--- config.mk ---
export PLATFORM = ihp-sg13g2
export DESIGN_NAME = program_loader_flat
export DESIGN_NICKNAME = d
export VERILOG_FILES = /design/src/rtl/program_loader_if.sv /design/src/rtl/program_loader.sv /design/src/flat_wrapper.sv
export SDC_FILE = /design/constraint.sdc
export NUM_CORES = 1
export LEC_CHECK = 0
export BUFFER_PORTS_ARGS = -buffer_cell sg13g2_buf_2
export CORE_UTILIZATION = 52
export CTS_CLUSTER_DIAMETER = 150
export CTS_CLUSTER_SIZE = 6
export DETAILED_ROUTE_END_ITERATION = 16
export HOLD_SLACK_MARGIN = 0.06
export PLACE_DENSITY = 0.81
export SETUP_SLACK_MARGIN = 0.2
export SYNTH_ARGS = -nofsm -noshare
export SYNTH_HDL_FRONTEND = slang
export SYNTH_SLANG_ARGS = --single-unit
--- constraint.sdc ---
create_clock -name i_clock -period 1.4 [get_ports i_clock]
set_clock_uncertainty 0.1 [all_clocks]
set_input_delay 0 -clock i_clock [delete_from_list [all_inputs] [get_ports i_clock]]
set_output_delay 0 -clock i_clock [all_outputs]
set_load 0.02 [all_outputs]
--- src/rtl/program_loader_if.sv ---
// program_loader_if: byte-stream input and instruction-memory write port of the program loader.
interface program_loader_if #(
  parameter int WORD_WIDTH = 32,
  parameter int ADDR_BITS = 5
);
  logic i_start;
  logic [7:0] i_rx_data;
  logic i_rx_valid;
  logic o_write_enable;
  logic [ADDR_BITS-1:0] o_write_addr;
  logic [WORD_WIDTH-1:0] o_data;
  logic o_loading;
  logic o_done;
  logic [ADDR_BITS:0] o_word_count;
  modport master (
    output i_start, i_rx_data, i_rx_valid,
    input o_write_enable, o_write_addr, o_data, o_loading, o_done, o_word_count
  );
  modport slave (
    input i_start, i_rx_data, i_rx_valid,
    output o_write_enable, o_write_addr, o_data, o_loading, o_done, o_word_count
  );
endinterface

--- src/rtl/program_loader.sv ---
// program_loader: assembles an MSB-first byte stream into words and writes them to instruction memory.
module program_loader #(
  parameter int WORD_WIDTH = 32,
  parameter int ADDR_BITS = 5,
  parameter logic [WORD_WIDTH-1:0] HALT_WORD = '1
) (
  input logic i_clock,
  input logic i_reset,
  program_loader_if.slave bus
);
  localparam int BYTES = WORD_WIDTH / 8;
  localparam int CW = BYTES > 1 ? $clog2(BYTES) : 1;
  localparam logic [CW-1:0] C_LAST = CW'(BYTES - 1);
  localparam logic [CW-1:0] C_ONE = 1;
  localparam logic [ADDR_BITS-1:0] A_ONE = 1;
  localparam logic [ADDR_BITS-1:0] A_LAST = '1;
  localparam logic [ADDR_BITS:0] WC_ONE = 1;
  typedef enum logic [1:0] {IDLE, LOAD, DONE} state_t;
  state_t state, state_n;
  logic [CW-1:0] cnt, cnt_n;
  logic [WORD_WIDTH-1:0] shift, shift_n, data, data_n, word;
  logic [ADDR_BITS-1:0] addr, addr_n, waddr, waddr_n;
  logic [ADDR_BITS:0] wc, wc_n;
  logic we, we_n, loading, loading_n, done, done_n;
  logic accept, complete;
  assign accept = state == LOAD && bus.i_rx_valid && !bus.i_start;
  assign word = (shift << 8) | WORD_WIDTH'(bus.i_rx_data);
  assign complete = accept && cnt == C_LAST;
  always_ff @(posedge i_clock or negedge i_reset) begin
    if (!i_reset) begin
      state <= IDLE;
      cnt <= '0;
      shift <= '0;
      addr <= '0;
      wc <= '0;
      we <= 1'b0;
      data <= '0;
      waddr <= '0;
      loading <= 1'b0;
      done <= 1'b0;
    end else begin
      state <= state_n;
      cnt <= cnt_n;
      shift <= shift_n;
      addr <= addr_n;
      wc <= wc_n;
      we <= we_n;
      data <= data_n;
      waddr <= waddr_n;
      loading <= loading_n;
      done <= done_n;
    end
  end
  // A start pulse restarts from any state; the last word or a halt word ends the load.
  always_comb begin
    state_n = state;
    if (bus.i_start) state_n = LOAD;
    else if (complete && (word == HALT_WORD || addr == A_LAST)) state_n = DONE;
  end
  always_comb begin
    cnt_n = bus.i_start ? '0 : complete ? '0 : accept ? cnt + C_ONE : cnt;
    shift_n = bus.i_start ? '0 : accept ? word : shift;
    addr_n = bus.i_start ? '0 : (complete && addr != A_LAST) ? addr + A_ONE : addr;
    wc_n = bus.i_start ? '0 : complete ? wc + WC_ONE : wc;
    we_n = complete;
    data_n = complete ? word : data;
    waddr_n = complete ? addr : waddr;
    loading_n = state_n == LOAD;
    done_n = state_n == DONE;
  end
  assign bus.o_write_enable = we;
  assign bus.o_write_addr = waddr;
  assign bus.o_data = data;
  assign bus.o_word_count = wc;
  assign bus.o_loading = loading;
  assign bus.o_done = done;
endmodule

--- src/flat_wrapper.sv ---
// flat-port wrapper written by rule: the top's interface ports become plain ports
module program_loader_flat 
#(
  parameter int WORD_WIDTH = 32,
  parameter int ADDR_BITS = 5,
  parameter logic [WORD_WIDTH-1:0] HALT_WORD = '1
)
  (i_clock, i_reset, bus_i_start, bus_i_rx_data, bus_i_rx_valid, bus_o_write_enable, bus_o_write_addr, bus_o_data, bus_o_loading, bus_o_done, bus_o_word_count);
  program_loader_if #(.WORD_WIDTH(WORD_WIDTH), .ADDR_BITS(ADDR_BITS)) bus_i ();
  input logic i_clock;
  input logic i_reset;
  input wire logic [$bits(bus_i.i_start)-1:0] bus_i_start;
  input wire logic [$bits(bus_i.i_rx_data)-1:0] bus_i_rx_data;
  input wire logic [$bits(bus_i.i_rx_valid)-1:0] bus_i_rx_valid;
  output wire logic [$bits(bus_i.o_write_enable)-1:0] bus_o_write_enable;
  output wire logic [$bits(bus_i.o_write_addr)-1:0] bus_o_write_addr;
  output wire logic [$bits(bus_i.o_data)-1:0] bus_o_data;
  output wire logic [$bits(bus_i.o_loading)-1:0] bus_o_loading;
  output wire logic [$bits(bus_i.o_done)-1:0] bus_o_done;
  output wire logic [$bits(bus_i.o_word_count)-1:0] bus_o_word_count;
  assign bus_i.i_start = bus_i_start;
  assign bus_i.i_rx_data = bus_i_rx_data;
  assign bus_i.i_rx_valid = bus_i_rx_valid;
  assign bus_o_write_enable = bus_i.o_write_enable;
  assign bus_o_write_addr = bus_i.o_write_addr;
  assign bus_o_data = bus_i.o_data;
  assign bus_o_loading = bus_i.o_loading;
  assign bus_o_done = bus_i.o_done;
  assign bus_o_word_count = bus_i.o_word_count;
  program_loader #(.WORD_WIDTH(WORD_WIDTH), .ADDR_BITS(ADDR_BITS), .HALT_WORD(HALT_WORD)) u_core (.i_clock(i_clock), .i_reset(i_reset), .bus(bus_i));
endmodule
==> results of run 1 <==
-- registers in the layout, summed over array words and instances (netlist names) --
signal                     count
u_core.bus.o_data             32
u_core.shift                  24
u_core.bus.o_word_count        6
u_core.addr                    5
u_core.bus.o_write_addr        5
u_core.cnt                     2
u_core.state                   2
u_core.bus.o_done              1
u_core.bus.o_loading           1
u_core.bus.o_write_enable      1
-- path summary, 6_finish.rpt --
path,startpoint,to,cells after the start
min reg2reg,u_core.bus.o_write_addr[2]$_DFFE_PN0P_,u_core.bus.o_write_addr[2]$_DFFE_PN0P_,2
max reg2reg,u_core.state[1]$_DFF_PN0_,u_core.bus.o_done$_DFF_PN0_,5
min in group asynchronous,i_reset,u_core.bus.o_data[3]$_DFFE_PN0P_,2
max in group asynchronous,i_reset,u_core.bus.o_write_addr[2]$_DFFE_PN0P_,4
max,u_core.state[1]$_DFF_PN0_,u_core.bus.o_done$_DFF_PN0_,5
min,bus_i_start,u_core.cnt[0]$_DFFE_PN0P_,3
-- critical path: cells and delay by family (launching register included) --
family / cells / cell delay (ps)
buffers and inverters: 2 / 200
flip-flops: 1 / 180
AND/OR/NAND/NOR: 2 / 450
AO/OA/AOI/OAI: 1 / 120
-- metal layers --
layer   global-route usage  wire, um
Metal5                   0         0
Metal4                   0       331
Metal3               0.106      4330
Metal2               0.193      5840
-- power breakdown --
group / internal [mW] / switching, mW
clock: 0.862 / 0.546
sequential: 3.15 / 0.0402
combinational: 0.114 / 0.127
-- repair_timing --
action	in CTS	in global routing
hold endpoints to repair	38	0
cloned	0	0
pin swaps	5	5
hold buffers	11	0
setup endpoints to repair	49	52
resized for setup	16	13
setup buffers	7	5
-- logic make-up after synthesis --
logic type                Yosys count
xor gates and xnor gates            4
muxes                              38
AOI/OAI and AO/OA                  40
buffers and inverters              23
DFF                                79
and+or+nand+nor                   100
-- metrics by stage --
stage                util  worst slack [ps]  instances  power [mW]  instance area [um2]
floorplan               -               225        284        3.32                 6110
global placement    0.592               211        367        3.43                 6770
detailed placement  0.593              66.2        368        3.44                 6780
CTS                 0.653               198        404        4.86                 7470
global route        0.667               140        409        4.99                 7630
finish              0.667               192        409        4.84                 7630
-- cell type report --
cell class,count,area (um2)
Clock buffer,17,392
Clock inverter,1,5.44
Fill cell,494,3800
Inverter,8,49.0
Multi-Input combinational cell,182,2040
Sequential cell,79,3870
Timing Repair Buffer,122,1260
-- synth_stat cells (2+ instances only) --
cell	number
buf_1	7
and2_1	3
buf_2	3
nand2b_1	25
nor2b_1	4
a21o_1	2
nand3_1	4
and4_1	2
nor2_1	9
nor4_1	2
nand2_1	34
mux2_1	38
nand4_1	9
xnor2_1	4
buf_4	2
nand3b_1	2
a221oi_1	2
nor3_1	3
a21oi_1	6
o21ai_1	30
buf_8	3
inv_1	7
dfrbpq_1	79
==> metrics.yaml, run 1 <==
status:
  status: "complete, but fails checks"
  failed_checks: "fanout limit"
sta:
  fmax_mhz: 828
  rsz0062_at_grt: "true"
  drv_fanout: 1
  setup_tns_ps: 0
  fin_crit_sh: 0.863
  setup_viol_count_final: 0
  slew_viol_final: 0
  period_needed_ps: 1210
  whs_ps: 116
  max_slew_margin: 0.911
  final-hold-violation-count: 0
  tightest_slew_ps: 224
global_routing:
  antenna_found_initial: 0
  gr-total-overflow: 0
  grt_max_degree: 17
  grt_pass1_wl_mm: 16.4
  grt_use_total: 0.0722
  grt_pass1_vias: 2507
floorplan:
  initial_core_util: 0.535
  io_pins: 58
  die_h_um: 143
  die_w_um: 143
  tap_cells: 0
  rows: 28
  core_area_um2: 11400
  dieArea_um2: 20600
synthesis:
  synth_area_um2: 6110
  yosysUniqueCellTypes: 27
  synth_seq_area_share: 0.633
  netlist.area_leader.share: 0.633
  syn_inst: 284
  synth_compound_area_frac: 0.0623
  ys.warnings.count: 1
  synth_comb_area_leader: "simple AND/OR/NAND/NOR gates"
  synth.largest_area_cell: "dfrbpq_1"
  synth_area_leaders: "dfrbpq_1, mux2_1, o21ai_1"
  synth-xor-area-share: 0.00950
  synth.area.mux_share: 0.113
  syn_avg_cell_area_um2: 21.5
  synth-simple-area-share: 0.145
  synthesis.nets: 296
  ys_ff_latch: 79
  ys.flop_type: "dfrbpq_1"
clock_network:
  clockBufferDepth: 2
  clk_pin_slew_worst_paths_ps: 30
  clock_latency_ps: 330
  cts.htree.levels: 4
  cts_buffers: 17
  cts-root-buf: "buf_4"
  clock_sinks: 79
  cts_tree: "done"
setup_path:
  path_common_cell: "buf_8"
  end_kind: "flop"
  cp_max_fo: 7
  startpoint_type: "flop"
  cp_cell_sequence: "nand3b_1 > or3_2 > buf_8 > buf_8 > a221oi_1"
  ff2ff_setup_slack_ps: 190
  critPathRequiredTime_ps: 1490
  cpPeakStageDelay_ps: 290
  critical_path_class: "reg -> reg"
  critPathSlowestCell: "or3_2"
  worstPathArrival_ps: 1300
detailed_routing:
  wl_mm: 10.5
  wl_per_cell_um: 25.7
  final_antenna_net_count: 0
  drc: 0
  drtIter0Drc: 160
  dr.pass1.iters: 4
  num_vias: 2482
  avgViaCountPerCell: 6.07
cells_and_area:
  nets: 422
  final_common_cell: "dfrbpq_1"
  layout-drive-gt1-share: 0.252
  mostFrequentLayoutCells: "dfrbpq_1, buf_2, mux2_1, buf_1, nand2_1"
  antenna_cells: 0
  syn_to_final_growth_pct: 24.8
job:
  drv_cap: 0
placement:
  hpwl_mm: 7.61
  gp_congestion: 0.496
  io_buffers: 57
worst_hold_path:
  hp-class: "in -> reg"
power:
  p_per_area_nw_per_um2: 635
  leakage_nw: 301
  irDropWorstVdd_mv: 6.60
Power figures use the tool's default switching activity.
==> run 2, diff against run 1 <==
--- a/config.mk
+++ b/config.mk
@@ -7,11 +7,12 @@
 export LEC_CHECK = 0
 export BUFFER_PORTS_ARGS = -buffer_cell sg13g2_buf_2
 export CORE_UTILIZATION = 52
+export CTS_BUF_LIST = sg13g2_buf_4
 export CTS_CLUSTER_DIAMETER = 150
 export CTS_CLUSTER_SIZE = 6
 export DETAILED_ROUTE_END_ITERATION = 16
 export HOLD_SLACK_MARGIN = 0.06
-export PLACE_DENSITY = 0.81
+export PLACE_DENSITY = 0.84
 export SETUP_SLACK_MARGIN = 0.2
 export SYNTH_ARGS = -nofsm -noshare
 export SYNTH_HDL_FRONTEND = slang
==> metrics.yaml, run 2 (same netlist as run 1, synthesis figures left out) <==
status:
  status: "complete, but fails checks"
  failed_checks: "fanout limit"
setup_path:
  critPathSlowestCell: "or3_2"
  path_buf_inv: 3  # +1
  end_kind: "flop"
  critPathRequiredTime_ps: 1470  # -20 ps
  cp_cell_sequence: "nand3b_1 > or3_2 > buf_1 > buf_8 > buf_8 > mux2_1"
  cp_top_family: "simple AND/OR/NAND/NOR gates"
  path_common_cell: "buf_8"
  cp_max_fo: 6  # -1
  critical_path_class: "reg -> reg"
  ff2ff_setup_slack_ps: 180  # about the same
  cpPeakStageDelay_ps: 260  # -30 ps
  startpoint_type: "flop"
  worstPathArrival_ps: 1290  # about the same
floorplan:
  dieArea_um2: 20600  # unchanged
  core_area_um2: 11400  # unchanged
  die_h_um: 143  # unchanged
  rows: 28  # unchanged
  initial_core_util: 0.535  # unchanged
  die_w_um: 143  # unchanged
  tap_cells: 0  # unchanged
  io_pins: 58  # unchanged
sta:
  rsz0062_at_grt: "true"
  max_slew_margin: 0.905  # -0.00552
  drv_fanout: 1  # unchanged
  period_needed_ps: 1220  # +13.0 ps
  fin_crit_sh: 0.872  # +0.00932
  tightest_slew_ps: 238  # +13.8 ps
  setup_tns_ps: 0  # unchanged
  slew_viol_final: 0  # unchanged
  final-hold-violation-count: 0  # unchanged
  setup_viol_count_final: 0  # unchanged
  fmax_mhz: 819  # -1.1%
detailed_routing:
  drc: 0  # unchanged
  avgViaCountPerCell: 6.16  # +1.5%
  metal3_length_mm: 4.39  # +1.3%
  dr.pass1.iters: 4  # unchanged
  num_vias: 2544  # +2.5%
  dr_wl_metal4_um: 426  # +29%
  wl_mm: 11.1  # +5.5%
  wl_per_cell_um: 26.8  # +4.5%
  final_antenna_net_count: 0  # unchanged
  drtIter0Drc: 186  # +16%
  wl_metal2_mm: 6.26  # +7.3%
placement:
  gp_congestion: 0.504  # +1.6%
  hpwl_mm: 7.98  # +4.8%
  place_area_um2: 6780  # unchanged
  io_buffers: 57  # unchanged
  dp.cells: 368  # unchanged
job:
  drv_cap: 0  # unchanged
power:
  irDropWorstVdd_mv: 4.77  # -28%
  p_per_area_nw_per_um2: 558  # -12%
  p_sw_mw: 0.642  # -10%
  leakage_nw: 293  # -2.6%
  p_int_mw: 3.73  # -9.8%
  combPwrFrac: 0.062  # +0.012
  p_sw_frac: 0.147  # -0.000403
  finalPower_mw: 4.37  # -9.8%
  p_seq_frac: 0.730  # +0.071
  clkPwrFrac: 0.208  # -0.083
cells_and_area:
  largest_reg_flops: 32  # unchanged
  layout-drive-gt1-share: 0.295  # +0.0436
  antenna_cells: 0  # unchanged
  nets: 426  # +0.95%
  layoutNonFillerInstCount: 413  # +0.98%
  syn_to_final_growth_pct: 28.0
  nFillCells: 474  # -4.0%
  mostFrequentLayoutCells: "dfrbpq_1, buf_2, mux2_1, buf_1, o21ai_1"
  final_common_cell: "dfrbpq_1"
  design_area_um2: 7830  # +2.6%
clock_network:
  clk_pin_slew_worst_paths_ps: 40  # about the same
  clock_sinks: 79  # unchanged
  cts.htree.levels: 4  # unchanged
  cts_tree: "done"
  cts_buffers: 17  # unchanged
  clock_latency_ps: 280  # -50 ps
  cts-root-buf: "buf_4"
  clockBufferDepth: 2  # unchanged
global_routing:
  grt_max_degree: 17  # unchanged
  antenna_found_initial: 0  # unchanged
  gr-total-overflow: 0  # unchanged
  grt_use_total: 0.0727  # +0.000497
  grt_pass1_wl_mm: 16.5  # +0.57%
  grt_pass1_vias: 2516  # +0.36%
worst_hold_path:
  hp-class: "in -> reg"
-- run 2: cell types whose count changed in the layout (fill, tap and decap cells not counted), sizes merged --
cell	change
buf	+4
-- run 2: final timing paths --
check | from | endpoint | cells past startpoint
setup / recovery | u_core.state[1]$_DFF_PN0_ | u_core.bus.o_write_addr[3]$_DFFE_PN0P_ | 6
hold / removal | bus_i_rx_data[1] | u_core.shift[1]$_DFFE_PN0P_ | 4
setup reg to reg | u_core.state[1]$_DFF_PN0_ | u_core.bus.o_write_addr[3]$_DFFE_PN0P_ | 6
hold reg to reg | u_core.bus.o_write_addr[4]$_DFFE_PN0P_ | u_core.bus.o_write_addr[4]$_DFFE_PN0P_ | 2
max in group asynchronous | i_reset | u_core.bus.o_data[28]$_DFFE_PN0P_ | 4
min in group asynchronous | i_reset | u_core.bus.o_data[20]$_DFFE_PN0P_ | 2
-- run 2: routing by layer --
metal / share of wire / vias up / global-route usage
Metal3: 0.40 / 83 / 0.104
Metal4: 0.038 / 0 / 0
Metal5: 0 / - / 0
Metal1: - / 1309 / -
Metal2: 0.57 / 1152 / 0.197
-- run 2: power by group through the flow --
| stage | Clock (mW) | Combinational (mW) | Sequential, mW |
|---|---|---|---|
| 2_1_floorplan | 0 | 0.0807 | 3.24 |
| 3_3_place_gp | 0 | 0.206 | 3.22 |
| 3_5_place_dp | 0 | 0.215 | 3.22 |
| 4_1_cts | 0.923 | 0.237 | 3.19 |
| 5_1_grt | 1.02 | 0.294 | 3.19 |
| 6_report | 0.907 | 0.272 | 3.19 |
-- run 2: final cells by class --
class                      instances  area, um2  area share
timing repair buffer             126       1560       0.200
clock inverter                     1       5.44    0.000695
inverter                           8       49.0     0.00626
clock buffer                      17        247      0.0315
multi-input combinational        182       2090       0.267
sequential                        79       3870       0.495
-- run 2: worst min-delay path: cells and delay by family --
| family | cells | cell delay [ps] |
|---|---|---|
| buf+inv | 2 | 450 |
| simple gates | 1 | 40 |
| compound gates | 1 | 40 |
-- run 2: what timing repair did --
item                                   CTS  global route
endpoints found under the hold margin   52             0
setup buffers                            4            12
pin swaps                                3             7
gates cloned                             0             0
hold buffers                            11             0
setup endpoints to repair               45            63
gates resized for setup                 17            50
-- run 2: through the flow --
step | utilization | worst slack (ps) | hold slack (ps)
global placement | 0.593 | 198 | 80.6
CTS | 0.640 | 190 | 157
finish | 0.685 | 179 | 173
floorplan | - | 225 | -4.43
detailed placement | 0.593 | 86.8 | 86.5
global route | 0.685 | 122 | 156
==> run 3, diff against run 2 <==
--- a/config.mk
+++ b/config.mk
@@ -6,13 +6,13 @@
 export NUM_CORES = 1
 export LEC_CHECK = 0
 export BUFFER_PORTS_ARGS = -buffer_cell sg13g2_buf_2
-export CORE_UTILIZATION = 52
+export CORE_UTILIZATION = 40
 export CTS_BUF_LIST = sg13g2_buf_4
 export CTS_CLUSTER_DIAMETER = 150
 export CTS_CLUSTER_SIZE = 6
 export DETAILED_ROUTE_END_ITERATION = 16
 export HOLD_SLACK_MARGIN = 0.06
-export PLACE_DENSITY = 0.84
+export PLACE_DENSITY = 0.68
 export SETUP_SLACK_MARGIN = 0.2
 export SYNTH_ARGS = -nofsm -noshare
 export SYNTH_HDL_FRONTEND = slang
==> metrics.yaml, run 3 (same netlist as run 1, synthesis figures left out) <==
floorplan:
  dieArea_um2: 25200  # +22%
  rows: 32  # +14%
  core_area_um2: 14900  # +31%
  initial_core_util: 0.410  # -0.125
  tap_cells: 0  # unchanged
  io_pins: 58  # unchanged
  die_w_um: 159  # +11%
  die_h_um: 159  # +11%
detailed_routing:
  avgViaCountPerCell: 5.82  # -5.6%
  final_antenna_net_count: 0  # unchanged
  dr.pass1.iters: 4  # unchanged
  drtIter0Drc: 92  # -51%
  wl_per_cell_um: 24.6  # -8.2%
  wl_mm: 9.93  # -10%
  drc: 0  # unchanged
  num_vias: 2344  # -7.9%
sta:
  tightest_slew_ps: 236  # -1.70 ps
  final-hold-violation-count: 0  # unchanged
  setup_tns_ps: 0  # unchanged
  fin_crit_sh: 0.815  # -0.0568
  max_slew_margin: 0.906  # about the same
  period_needed_ps: 1140  # -79.5 ps
  setup_viol_count_final: 0  # unchanged
  drv_fanout: 1  # unchanged
  rsz0062_at_grt: "true"
  slew_viol_final: 0  # unchanged
  fmax_mhz: 876  # +7.0%
setup_path:
  cpPeakStageDelay_ps: 230  # -30 ps
  critPathRequiredTime_ps: 1470  # about the same
  path_buf_inv: 2  # -1
  critical_path_class: "reg -> reg"
  path_common_cell: "buf_4"
  cp_cell_sequence: "nand3b_1 > or3_2 > buf_4 > buf_4 > mux2_1"
  end_kind: "flop"
  cp_max_fo: 8  # +2
  critPathSlowestCell: "or3_2"
  ff2ff_setup_slack_ps: 260  # +80 ps
  startpoint_type: "flop"
  worstPathArrival_ps: 1210  # -80 ps
  cp_top_family: "simple AND/OR/NAND/NOR gates"
job:
  drv_cap: 0  # unchanged
global_routing:
  grt_pass1_vias: 2464  # -2.1%
  grt_use_total: 0.0540  # -0.0187
  grt_max_degree: 17  # unchanged
  gr-total-overflow: 0  # unchanged
  use_metal2: 0.132  # -0.0656
  use_metal4: 0.00214  # +0.00214
  grt_pass1_wl_mm: 15.7  # -4.6%
  top_usage_layer: "Metal2"
  use_metal3: 0.0876  # -0.0167
  antenna_found_initial: 0  # unchanged
cells_and_area:
  layout-drive-gt1-share: 0.241  # -0.0547
  mostFrequentLayoutCells: "dfrbpq_1, buf_2, mux2_1, nand2_1, buf_1"
  layoutNonFillerInstCount: 403  # -2.4%
  syn_to_final_growth_pct: 20.1
  nets: 416  # -2.3%
  antenna_cells: 0  # unchanged
  final_common_cell: "dfrbpq_1"
  largest_reg_flops: 32  # unchanged
power:
  p_per_area_nw_per_um2: 589  # +5.5%
  leakage_nw: 517  # +77%
  irDropWorstVdd_mv: 6.91  # +45%
placement:
  hpwl_mm: 7.52  # -5.7%
  io_buffers: 57  # unchanged
  gp_congestion: 0.494  # -1.9%
  dp.cells: 367  # -0.27%
clock_network:
  clock_latency_ps: 280  # about the same
  cts.htree.levels: 4  # unchanged
  cts_tree: "done"
  cts_buffers: 17  # unchanged
  clk_pin_slew_worst_paths_ps: 40  # about the same
  clockBufferDepth: 2  # unchanged
  clock_sinks: 79  # unchanged
  cts-root-buf: "buf_4"
worst_hold_path:
  hp-class: "in -> reg"
status:
  failed_checks: "fanout limit"
  status: "complete, but fails checks"
==> run 3: worst register-to-register path, stage by stage, from the launching register on <==
cell and delay [ps]:
dfrbpq_2 200, nand3b_1 130, or3_2 230, buf_4 120, buf_4 110, mux2_1 140
==> run 3: metrics by stage <==
| stage | area, um2 | hold WS (ps) | util | power [mW] | setup WS (ps) |
|---|---|---|---|---|---|
| global route | 7340 | 146 | 0.492 | 4.47 | 194 |
| global placement | 6790 | 81.1 | 0.455 | 3.43 | 193 |
| floorplan | 6110 | -4.43 | - | 3.32 | 225 |
| detailed placement | 6790 | 83.2 | 0.455 | 3.44 | 142 |
| finish | 7340 | 177 | 0.492 | 4.32 | 258 |
| CTS | 7260 | 169 | 0.487 | 4.35 | 205 |
==> run 3: path summary, 6_finish.rpt <==
path,start,to,cells past startpoint
worst max-delay path,u_core.state[1]$_DFF_PN0_,u_core.bus.o_data[20]$_DFFE_PN0P_,5
worst min-delay path,bus_i_rx_data[6],u_core.shift[6]$_DFFE_PN0P_,4
worst max register to register,u_core.state[1]$_DFF_PN0_,u_core.bus.o_data[20]$_DFFE_PN0P_,5
min in group asynchronous,i_reset,u_core.bus.o_write_addr[0]$_DFFE_PN0P_,2
worst min register to register,u_core.bus.o_write_addr[0]$_DFFE_PN0P_,u_core.bus.o_write_addr[0]$_DFFE_PN0P_,2
max in group asynchronous,i_reset,u_core.bus.o_data[0]$_DFFE_PN0P_,4
==> run 3: power breakdown <==
part	internal (mW)	switching [mW]	total [mW]
sequential	3.15	0.0382	3.18
clock	0.443	0.459	0.903
combinational	0.111	0.122	0.233
total	3.70	0.619	4.32
==> run 3: per-layer routing <==
metal	routed length [um]	vias up	part of all wire
Metal5	0	-	0
Metal4	276	0	0.028
Metal3	4370	36	0.44
Metal2	5290	1027	0.53
Metal1	-	1281	-
==> run 3: cell type report <==
cell class	instances	area [um2]
Timing Repair Buffer	116	1120
Inverter	8	49.0
Multi-Input combinational cell	182	2040
Sequential cell	79	3870
Fill cell	836	7580
Clock inverter	1	5.44
Clock buffer	17	247
==> run 3: timing repair <==
item | in CTS | in global routing
endpoints found under the setup margin | 48 | 41
hold buffers | 11 | 0
resized for setup | 9 | 6
endpoints found under the hold margin | 44 | 0
setup buffers | 2 | 5
pin swaps | 2 | 5
